### src/rtl/clock_disp_pkg.sv
// Shared types and constants for the multiplexed HH:MM display scanner.
package clock_disp_pkg;

    typedef enum logic [1:0] {
        LOAD  = 2'd0,
        GAP   = 2'd1,
        DRIVE = 2'd2
    } disp_state_e;

    localparam logic [6:0] SEG_BLANK = 7'b1111111;
    localparam logic [6:0] SEG_DASH  = 7'b1111110;

    localparam logic [1:0] HR_T  = 2'd0;
    localparam logic [1:0] HR_U  = 2'd1;
    localparam logic [1:0] MIN_T = 2'd2;
    localparam logic [1:0] MIN_U = 2'd3;

    // True when the captured digits cannot form a valid 24-hour HH:MM time.
    function automatic logic time_invalid(input logic [2:0] ht, input logic [3:0] hu,
                                          input logic [2:0] mt, input logic [3:0] mu);
        return (ht > 3'd2) || (hu > 4'd9) || (mt > 3'd5) || (mu > 4'd9) ||
               ((ht == 3'd2) && (hu > 4'd3));
    endfunction

endpackage

### src/rtl/bcd_to_seg7.sv
// Active-low BCD to 7-segment decoder {a,b,c,d,e,f,g}; values above 9 show a dash.
module bcd_to_seg7
    import clock_disp_pkg::*;
(
    input  logic [3:0] bcd,
    output logic [6:0] seg
);

    always_comb begin
        unique case (bcd)
            4'd0:    seg = 7'b0000001;
            4'd1:    seg = 7'b1001111;
            4'd2:    seg = 7'b0010010;
            4'd3:    seg = 7'b0000110;
            4'd4:    seg = 7'b1001100;
            4'd5:    seg = 7'b0100100;
            4'd6:    seg = 7'b0100000;
            4'd7:    seg = 7'b0001111;
            4'd8:    seg = 7'b0000000;
            4'd9:    seg = 7'b0000100;
            default: seg = SEG_DASH;
        endcase
    end

endmodule

### src/rtl/clock_display_scan.sv
// Scans four snapshotted BCD time digits onto a common-anode 4-digit display
// with an inter-digit blank gap, a blinking colon and a sticky bad-digit flag.
module clock_display_scan
    import clock_disp_pkg::*;
#(
    parameter int REFRESH_DIV  = 4,
    parameter int BLINK_FRAMES = 2
) (
    input  logic       clk,
    input  logic       reset,
    input  logic [2:0] hr_tens,
    input  logic [3:0] hr_units,
    input  logic [2:0] min_tens,
    input  logic [3:0] min_units,
    input  logic       blank_lead,
    output logic [3:0] an,
    output logic [6:0] seg,
    output logic       dp,
    output logic       frame_done,
    output logic       err
);

    localparam int CNT_W   = $clog2(REFRESH_DIV);
    localparam int BLINK_W = (BLINK_FRAMES > 1) ? $clog2(BLINK_FRAMES) : 1;
    localparam logic [CNT_W-1:0]   CNT_LAST   = CNT_W'(REFRESH_DIV - 2);
    localparam logic [BLINK_W-1:0] BLINK_LAST = BLINK_W'(BLINK_FRAMES - 1);

    disp_state_e        state_q, state_d;
    logic [1:0]         idx_q, idx_d;
    logic [CNT_W-1:0]   cnt_q, cnt_d;
    logic [3:0]         shadow_q [4];
    logic               lead_blank_q;
    logic [BLINK_W-1:0] blink_cnt_q;
    logic               colon_on_q;
    logic               err_q;
    logic               capture;
    logic               frame_end;
    logic               blank_digit;
    logic [6:0]         seg_code;

    // NOTE: sequential state uses non-blocking assignments so every register
    // samples the pre-edge values of the others, independent of block order.
    always_ff @(posedge clk or negedge reset) begin
        if (!reset) begin
            state_q <= LOAD;
            idx_q   <= HR_T;
            cnt_q   <= '0;
        end else begin
            state_q <= state_d;
            idx_q   <= idx_d;
            cnt_q   <= cnt_d;
        end
    end

    // NOTE: every always_comb output gets a default first, so no path through
    // the case leaves a signal unassigned and infers a latch.
    always_comb begin
        state_d   = state_q;
        idx_d     = idx_q;
        cnt_d     = cnt_q;
        capture   = 1'b0;
        frame_end = 1'b0;
        unique case (state_q)
            LOAD: begin
                capture = 1'b1;
                idx_d   = HR_T;
                state_d = GAP;
            end
            GAP: begin
                cnt_d   = '0;
                state_d = DRIVE;
            end
            DRIVE: begin
                if (cnt_q == CNT_LAST) begin
                    state_d = GAP;
                    if (idx_q == MIN_U) begin
                        idx_d     = HR_T;
                        capture   = 1'b1;
                        frame_end = 1'b1;
                    end else begin
                        idx_d = idx_q + 2'd1;
                    end
                end else begin
                    cnt_d = cnt_q + 1'b1;
                end
            end
            default: state_d = LOAD;
        endcase
    end

    // NOTE: shadow is a small register array rather than a RAM, so it takes the
    // async reset like any other flop and the display never shows garbage.
    always_ff @(posedge clk or negedge reset) begin
        if (!reset) begin
            for (int i = 0; i < 4; i++) shadow_q[i] <= '0;
            lead_blank_q <= 1'b0;
            blink_cnt_q  <= '0;
            colon_on_q   <= 1'b1;
            err_q        <= 1'b0;
        end else begin
            if (capture) begin
                shadow_q[HR_T]  <= {1'b0, hr_tens};
                shadow_q[HR_U]  <= hr_units;
                shadow_q[MIN_T] <= {1'b0, min_tens};
                shadow_q[MIN_U] <= min_units;
                lead_blank_q    <= blank_lead;
                err_q           <= err_q | time_invalid(hr_tens, hr_units, min_tens, min_units);
            end
            if (frame_end) begin
                if (blink_cnt_q == BLINK_LAST) begin
                    blink_cnt_q <= '0;
                    colon_on_q  <= ~colon_on_q;
                end else begin
                    blink_cnt_q <= blink_cnt_q + 1'b1;
                end
            end
        end
    end

    bcd_to_seg7 u_dec (
        .bcd (shadow_q[idx_q]),
        .seg (seg_code)
    );

    // blank_lead is snapshotted with the digits so outputs stay purely registered.
    assign blank_digit = lead_blank_q && (idx_q == HR_T) && (shadow_q[HR_T] == 4'd0);

    always_comb begin
        an  = 4'b1111;
        seg = SEG_BLANK;
        dp  = 1'b1;
        if (state_q == DRIVE && !blank_digit) begin
            an  = ~(4'b1000 >> idx_q);
            seg = seg_code;
            dp  = ~((idx_q == HR_U) && colon_on_q);
        end
    end

    assign frame_done = (state_q == DRIVE) && (idx_q == MIN_U) && (cnt_q == CNT_LAST);
    assign err        = err_q;

endmodule
### config.mk
export PLATFORM = asap7
export DESIGN_NAME = clock_display_scan
export DESIGN_NICKNAME = d
export VERILOG_FILES = /design/src/rtl/clock_disp_pkg.sv /design/src/rtl/bcd_to_seg7.sv /design/src/rtl/clock_display_scan.sv
export SDC_FILE = /design/constraint.sdc
export NUM_CORES = 1
export LEC_CHECK = 0
export BUFFER_PORTS_ARGS = -buffer_cell BUFx2_ASAP7_75t_R
export CAP_MARGIN = 5
export CORE_UTILIZATION = 60
export CORNER = TC
export DETAILED_ROUTE_END_ITERATION = 6
export GPL_TIMING_DRIVEN = 1
export HOLD_SLACK_MARGIN = 2.0
export PLACE_DENSITY = 0.93
export SYNTH_ARGS = -nofsm -noshare
export SYNTH_HDL_FRONTEND = slang
export SYNTH_SLANG_ARGS = --single-unit
### constraint.sdc
# times in ps, capacitances in fF
create_clock -name clk -period 470 [get_ports clk]
set_input_delay 94 -clock clk [delete_from_list [all_inputs] [get_ports clk]]
set_output_delay 94 -clock clk [all_outputs]
set_load 5 [all_outputs]
==> impl_results.md, run 1 <==
- Outcome: finished, final reports clean
- Hold Vio Cnt, Final: 0
- Core Util, Final: 0.736
- Routed wire length: 404 um
- Setup CP Type: register to output port
- Worst ir drop on vdd: about 1.4 mV
- Synth cell count leaders: DFFASRHQNx1 (24), AO21x1 (22), NOR2x1 (15), INVx1 (14)
- Clock skew: just over 4 ps
- I/O Buffers: 30
- Clock Tree Buf Depth: 2
- Via-per-instance ratio: 6.38
- Initial Util: 0.630
- GRT Total Usage: 0.0774
- Skew-Pair Late Insertion Delay: between 40 and 50 ps
- Die X-Extent: between 8 and 9 um
- DIE HEIGHT: just over 8 um
- Register area share after synthesis: 0.395
- Unique cell type count in the Yosys netlist: 32
- Vias in the first global route: 1584
- R2R Path Start: idx_q[1]
- Area share of the leading cell type in the synthesized netlist: 0.395
- Area contributors post-synth: DFFASRHQNx1 (40%), AO21x1 (8.4%), NOR2x1 (5.7%)
- Worst Path Max Fanout: 10
- Worst Setup Slack, final: between 15 and 20 ps
- Worst slack, placed: 75.0 ps
- Global route overflow: 0
- Fin cells: between 200 and 300
- Tmin final: roughly 450 ps
- Cell Area, Synth: approximately 23 um2
- Average size of a mapped cell: about 0.13 um2
- Final Slew Violations: 0
- CP required: ~380 ps
- CTS root buffer: BUFx2
- RSZ-0062 raised after global routing: false
- Row count: 22
- Routed wire per std cell: 1.54 um
- CP Data Arrival Time: between 300 and 400 ps
- DRT antenna net count: 0
- Reg area: between 9 and 10 um2
- MaxCap Viol Count: 0
- NumNets Final: 236
- Filler cell count: between 150 and 200
- Area grow syn2layout: 16.8%
- Pre-antenna DRT Iters: 4
- Via count: 1672
- Async S/R FF share, synth: 1.00
- Max_slew headroom: 0.570
- Dpl cells: approximately 260
- LEAKAGE: 20.6 nW
- Diode count: 0
- Top-count cell post-synth: DFFASRHQNx1
- Largest net degree at the start of global routing: 32
- Reg clk slew, reported paths: 40 ps
- Power Density: 3570 nW/um2
- Die ar.: 67.1 um2
- Setup tns final: 0 ps
- Tightest Pin Transition: about 140 ps
- Post-DP HPWL: between 300 and 400 um
- CP Launch Type: register
- Design Power: about 0.096 mW
- Share of cells above drive strength 1: 0.335
- Initial DRC count: 64
- IO Count: 31
- Most used DFF post-synth: DFFASRHQNx1
- Start point of the critical path: idx_q[1]
- CTS tree: done
- DRC: 0
- CORE AREA: between 30 and 40 um2
- Fin crit share: 0.959
- Placed inst area: about 26 um2
- First-pass GRT wire length: just under 700 um
- Clk sinks: 24
- Routability cong.: roughly 0.50
- Fmax: 2220 MHz
- CP Capture Type: output port
- Largest area contributor in the netlist: DFFASRHQNx1
- Multi-input gate area: between 10 and 15 um2
- H-tree depth: 1
- Post-route cell area: 26.9 um2
- #FFs+latches synth: 24
- WHS: 51.5 ps
- CTS Buf Count: 3
- Worst Hold Class: input pin to async pin
- Setup violations, final: 0
- CTS Hold Bufs: 0
- YS warnings: 1
- Gate Count Post-Synth: between 150 and 200
[metal layers]
metal,wire [um],GRT usage,vias to the layer above,part of all wire
M5,16,0.0277,0,0.040
M3,205,0.154,115,0.51
M6,0,0,0,0
M1,-,-,648,-
M4,41,0.0240,22,0.10
M2,140,0.174,887,0.35
M7,0,0,-,0
[sequential cells by signal (all words and copies together) (netlist names)]
name          flops
state_q           2
idx_q             2
lead_blank_q      1
shadow_q         14
blink_cnt_q       1
err               1
cnt_q             2
colon_on_q        1
[final timing paths]
kind | endpoint | slack [ps] | depth (start not counted)
max | seg[2] | 19 | 6
min | cnt_q[0] | 52 | 1
max reg2reg | shadow_q[11] | 155 | 5
min reg2reg | err | 67 | 2
max in group asynchronous | colon_on_q | 363 | 1
min in group clk | lead_blank_q | 56 | 2
[cells in the final DEF (no fill, tap or decap), types with 3 or more instances in the layout]
cell,instances
AOI21x1,3
OR3x1,8
NAND2x1,10
OAI21x1,6
INVx1,14
AND2x2,10
OR2x2,7
BUFx2,33
OR4x1,3
NOR2x1,15
TIEHIx1,24
OA21x2,8
AO21x1,22
AND4x1,4
DFFASRHQNx1,24
OA211x2,5
[final cells by class]
cell class / count / area share
tap: 44 / 0.0477
inverter: 16 / 0.0282
multi-input combinational: 118 / 0.442
sequential: 24 / 0.338
timing repair buffer: 32 / 0.0900
clock buffer: 4 / 0.0146
tie: 24 / 0.0390
[where the power goes]
group / switching [mW] / internal (mW)
Combinational: 0.00768 / 0.00680
Clock: 0.0182 / 0.0138
Sequential: 0.00190 / 0.0477
Total: 0.0277 / 0.0682
[critical path, stage by stage (launching register included)]
cell	delay (ps)
DFFASRHQNx1	105
INVx4	23
OA211x2	47
AO21x2	37
AND2x2	26
OR4x1	37
BUFx2	28
[cells by family after synthesis]
group           share of synthesized area
simple gates                        0.236
compound gates                      0.260
buf+inv                            0.0861
flops                               0.395
xor+xnor                           0.0215
other cells                       0.00190
[timing repair]
| action | CTS | global route |
|---|---|---|
| hold endpoints to repair | 0 | 0 |
| setup buffers | 0 | 1 |
| resized for setup | 0 | 0 |
| setup endpoints to repair | 0 | 1 |
Note: power is estimated with default switching activity, not from simulation.
==> run 2: changes to the inputs <==
CORE_UTILIZATION = 45   (was 60)
PLACE_DENSITY = 0.75   (was 0.93)
==> impl_results.md, run 2 (synthesized netlist as in run 1, its figures left out) <==
- Outcome: finished, final reports clean
- DIE HEIGHT: 9.15 um (+12%)
- Setup tns final: 0 ps (unchanged)
- Largest register FFs: 14 (unchanged)
- DRT antenna net count: 0 (unchanged)
- CP Capture Type: output port
- Placed inst area: 26.6 um2 (+0.89%)
- Worst slack, placed: 72.0 ps (-2.96 ps)
- GRT Total Usage: 0.0570 (-0.0203)
- Initial Util: 0.464 (-0.166)
- Reg clk slew, reported paths: 38 ps (-2 ps)
- Leading cell type in the layout, fill and taps excluded: BUFx2
- Via count: 1625 (-2.8%)
- Power Density: 3240 nW/um2 (-9.1%)
- Fin crit share: 0.948 (-0.0110)
- CORE AREA: 49.7 um2 (+36%)
- Routed wire length: 378 um (-6.4%)
- CTS Buf Count: 3 (unchanged)
- Routed M4 length: 23 um (-44%)
- Vias in the first global route: 1501 (-5.2%)
- Global route overflow: 0 (unchanged)
- Largest register by flop count: shadow_q
- Most frequent cells in the layout: BUFx2 (33), DFFASRHQNx1 (24), TIEHIx1 (24)
- CTS root buffer: BUFx2
- Area grow syn2layout: 17.5%
- Die ar.: 83.8 um2 (+25%)
- Fmax: 2240 MHz (+1.2%)
- Tmin final: 446 ps (-5.17 ps)
- Max_slew headroom: 0.552 (-0.0180)
- R2R depth: 5 (unchanged)
- Pre-antenna DRT Iters: 2 (-2)
- Reg-to-reg slack, setup: 155 ps (about the same)
- RR Endpoint: shadow_q[12]
- Clock skew: 4.42 ps (+0.317 ps)
- Post-route cell area: 27.0 um2 (+0.54%)
- CTS tree: done
- Routed wl M3: 170 um (-17%)
- Worst ir drop on vdd: 1.03 mV (-26%)
- Skew-Pair Late Insertion Delay: 48 ps (about the same)
- R2R Path Start: idx_q[1]
- Routability cong.: 0.510 (+2.2%)
- Die X-Extent: 9.15 um (+12%)
- Filler cell count: 297 (+51%)
- Worst Path Max Fanout: 10 (unchanged)
- IO Count: 31 (unchanged)
- DRC: 0 (unchanged)
- CP Data Arrival Time: 352 ps (-5 ps)
- Row count: 26 (+18%)
- MaxCap Viol Count: 0 (unchanged)
- Tightest Pin Transition: 143 ps (+5.77 ps)
- Routed wire per std cell: 1.40 um (-9.2%)
- H-tree depth: 1 (unchanged)
- LEAKAGE: 20.6 nW (-0.14%)
- I/O Buffers: 30 (unchanged)
- Final Slew Violations: 0 (unchanged)
- Initial DRC count: 28 (-56%)
- Via-per-instance ratio: 6.02 (-5.7%)
- Largest net degree at the start of global routing: 32 (unchanged)
- CP required: 376 ps (about the same)
- CTS Hold Bufs: 0 (unchanged)
- Share of cells above drive strength 1: 0.335 (unchanged)
- Worst Setup Slack, final: 24.4 ps (+5.17 ps)
- Diode count: 0 (unchanged)
- CTS resizes: 0 (unchanged)
- Post-DP HPWL: 291 um (-7.0%)
- First-pass GRT wire length: 646 um (-5.0%)
- WHS: 54.3 ps (+2.78 ps)
- CP Launch Type: register
- Clk sinks: 24 (unchanged)
- NumNets Final: 237 (+0.42%)
- Hold Vio Cnt, Final: 0 (unchanged)
- M2 Wirelength: 168 um (+20%)
- RSZ-0062 raised after global routing: false
- Clock Tree Buf Depth: 2 (unchanged)
- Setup violations, final: 0 (unchanged)
- Worst Hold Class: input pin to async pin
- Setup CP Type: register to output port
-- run 2: how the worst max path moves through the flow --
| stage | startpoint | end | slack [ps] | depth (start not counted) |
|---|---|---|---|---|
| floorplan | idx_q[0] | seg[2] | 122 | 6 |
| global placement | idx_q[0] | seg[2] | 77 | 6 |
| detailed placement | idx_q[0] | seg[2] | 72 | 6 |
| CTS | idx_q[0] | seg[2] | 10 | 6 |
| global route | idx_q[1] | seg[2] | 11 | 6 |
| finish | idx_q[1] | seg[2] | 24 | 6 |
-- run 2: area by class of cell --
cell class / instances / area [um2] / area share
Tap cell: 52 / 1.52 / 0.0561
Sequential cell: 24 / 9.10 / 0.336
Inverter: 16 / 0.758 / 0.0280
Multi-Input combinational cell: 118 / 11.9 / 0.440
Tie cell: 24 / 1.05 / 0.0388
Timing Repair Buffer: 33 / 2.51 / 0.0927
Clock buffer: 3 / 0.219 / 0.00809
-- run 2: stage by stage --
step / util / std cells / total power [mW]
floorplan: - / 194 / 0.0614
global placement: 0.536 / 265 / 0.0654
detailed placement: 0.536 / 265 / 0.0654
CTS: 0.540 / 268 / 0.0883
global route: 0.545 / 270 / 0.0908
finish: 0.545 / 270 / 0.0877
-- run 2: metal layers --
metal	track usage	up-vias	share of wire
M1	-	650	-
M2	0.143	876	0.44
M7	0	-	0
M5	0.0240	0	0.042
M6	0	0	0
M3	0.101	81	0.45
M4	0.0120	18	0.061
-- run 2: power breakdown --
group	leakage [nW]	switching, mW	internal [mW]
clock	0.205	0.0171	0.00671
combinational	16.0	0.00758	0.00680
sequential	4.34	0.00183	0.0477
total	20.6	0.0265	0.0612
-- run 2: worst max-delay path: stages, from the launching register on --
cell and delay [ps]:
DFFASRHQNx1 104, INVx4 22, OA211x2 47, AO21x2 37
AND2x2 26, OR4x1 37, BUFx2 28
-- run 2: repair_timing --
action                                  CTS  global route
hold endpoints to repair                  0             0
endpoints found under the setup margin    0             1
setup buffers                             0             2
==> run 3: changes to the inputs <==
CELL_PAD_IN_SITES_DETAIL_PLACEMENT = 0   (was default)
CELL_PAD_IN_SITES_GLOBAL_PLACEMENT = 2   (was default)
CORE_UTILIZATION = 40   (was 45)
PLACE_DENSITY = 0.94   (was 0.75)
==> impl_results.md, run 3 (synthesized netlist as in run 1, its figures left out) <==
- Max_slew headroom: 0.566 (+0.0140)
- CTS tree: done
- Via-per-instance ratio: 6.01 (about the same)
- DIE HEIGHT: 9.59 um (+4.7%)
- Post-DP HPWL: 310 um (+6.8%)
- CP Data Arrival Time: 361 ps (+9 ps)
- Buf+Inv Stages, Crit Path: 2 (unchanged)
- Leading cell type in the layout, fill and taps excluded: BUFx2
- Dpl cells: 268 (+1.1%)
- Skew-Pair Late Insertion Delay: 51 ps (+3 ps)
- Routed wire length: 405 um (+7.1%)
- CTS Hold Bufs: 0 (unchanged)
- Clock Tree Buf Depth: 2 (unchanged)
- Die ar.: 91.9 um2 (+9.7%)
- RSZ-0062 raised after global routing: false
- NumNets Final: 236 (-0.42%)
- Cell Chain, Critical Path: BUFx3 > NAND2x1 > OA211x2 > OR2x2 > AND2x2 > OR4x1 > BUFx2
- Diode count: 0 (unchanged)
- Largest register by flop count: shadow_q
- Initial DRC count: 46 (+64%)
- Largest net degree at the start of global routing: 32 (unchanged)
- IO Count: 31 (unchanged)
- H-tree depth: 1 (unchanged)
- Fmax: 2200 MHz (-2.0%)
- Tmin final: 455 ps (+9.06 ps)
- CP delay by family, top: simple AND/OR/NAND/NOR gates
- Core Util, Final: 0.490 (-0.0542)
- Setup CP Type: register to output port
- Hold Vio Cnt, Final: 0 (unchanged)
- CP Launch Type: register
- CTS Buf Count: 3 (unchanged)
- Reg-to-reg slack, setup: 143 ps (-12 ps)
- Global route overflow: 0 (unchanged)
- Setup violations, final: 0 (unchanged)
- Area grow syn2layout: 17.4% (about the same)
- CTS resizes: 0 (unchanged)
- Worst Path Max Fanout: 18 (+8)
- Vias in the first global route: 1521 (+1.3%)
- Fin cells: 272 (+0.74%)
- MaxCap Viol Count: 0 (unchanged)
- Final Slew Violations: 0 (unchanged)
- Worst ir drop on vdd: 1.10 mV (+6.2%)
- Power share of the combinational group: 0.159 (-0.005)
- CP Capture Type: output port
- LEAKAGE: 20.2 nW (-1.7%)
- Tightest Pin Transition: 139 ps (-4.48 ps)
- Share of cells above drive strength 1: 0.335 (unchanged)
- Via count: 1636 (+0.68%)
- Critical Path Max Stage Delay: 79 ps (-25 ps)
- Worst Hold Class: input pin to async pin
- P_sw: 0.0292 mW (+10%)
- DRC: 0 (unchanged)
- Clock skew: 4.80 ps (+0.378 ps)
- Power Density: 3370 nW/um2 (+4.0%)
- Fin crit share: 0.967 (+0.0193)
- Sequential power share: 0.542 (-0.023)
- Reg clk slew, reported paths: 43 ps (+5 ps)
- Clock power frac: 0.299 (+0.028)
- CP required: 376 ps (about the same)
- Routed wire per std cell: 1.49 um (+6.4%)
- Clk sinks: 24 (unchanged)
- Most frequent cells in the layout: BUFx2 (33), DFFASRHQNx1 (24), TIEHIx1 (24)
- CORE AREA: 55.1 um2 (+11%)
- Pre-antenna DRT Iters: 4 (+2)
- DRT antenna net count: 0 (unchanged)
- Setup tns final: 0 ps (unchanged)
- I/O Buffers: 30 (unchanged)
- Die X-Extent: 9.59 um (+4.7%)
- WHS: 50.7 ps (-3.63 ps)
- Row count: 27 (+3.8%)
- GRT Total Usage: 0.0572 (+0.000196)
- Post-CTS setup buffer count: 0 (unchanged)
- First-pass GRT wire length: 673 um (+4.2%)
- Slowest CP cell: DFFASRHQNx1
- Routability cong.: 0.514 (+0.80%)
- Outcome: finished, final reports clean
- CTS root buffer: BUFx2
- Sw frac: 0.320 (+0.0181)
- Largest register FFs: 14 (unchanged)
- Pint: 0.0620 mW (+1.3%)
- Initial Util: 0.418 (-0.0459)
## run 3: changes by cell type in the layout (fill, tap and decap cells not counted), sizes merged
cell and change:
INV +1, BUF -1
## run 3: path summary, 6_finish.rpt
check                            start     endpoint  cells past startpoint
setup reg to reg              idx_q[0]  shadow_q[4]                      5
setup / recovery              idx_q[0]       seg[2]                      7
hold / removal                   reset     cnt_q[0]                      1
min in group clk           hr_units[0]  shadow_q[8]                      2
hold reg to reg               idx_q[0]     idx_q[0]                      1
max in group asynchronous        reset   colon_on_q                      1
## run 3: power by group through the flow
stage                     logic [mW]  registers [mW]  clock network [mW]
after floorplan               0.0106          0.0508                   0
after global placement        0.0143          0.0511                   0
after detailed placement      0.0144          0.0511                   0
after CTS                     0.0145          0.0495              0.0275
after global routing          0.0154          0.0496              0.0287
final                         0.0145          0.0494              0.0273
## run 3: area by class of cell
| class | count | area, um2 |
|---|---|---|
| Inverter | 16 | 0.758 |
| Timing Repair Buffer | 32 | 2.36 |
| Tap cell | 54 | 1.57 |
| Sequential cell | 24 | 9.10 |
| Tie cell | 24 | 1.05 |
| Clock buffer | 3 | 0.219 |
| Multi-Input combinational cell | 118 | 11.9 |
| Clock inverter | 1 | 0.0729 |
| Fill cell | 322 | 28.1 |
## run 3: routing by layer
metal	vias to the layer above	global-route usage	wire length, um
M7	-	0	0
M6	0	0	0
M5	0	0.0200	14
M4	18	0.0205	32
M3	68	0.105	188
M2	901	0.136	170
M1	649	-	-
## run 3: per-stage QoR
step / worst slack (ps) / area, um2 / total power [mW]
2_1_floorplan: 122 / 24.0 / 0.0614
3_3_place_gp: 83.0 / 26.7 / 0.0655
3_5_place_dp: 81.4 / 26.7 / 0.0656
4_1_cts: 17.9 / 27.0 / 0.0914
5_1_grt: 8.08 / 27.0 / 0.0936
6_report: 15.4 / 27.0 / 0.0912
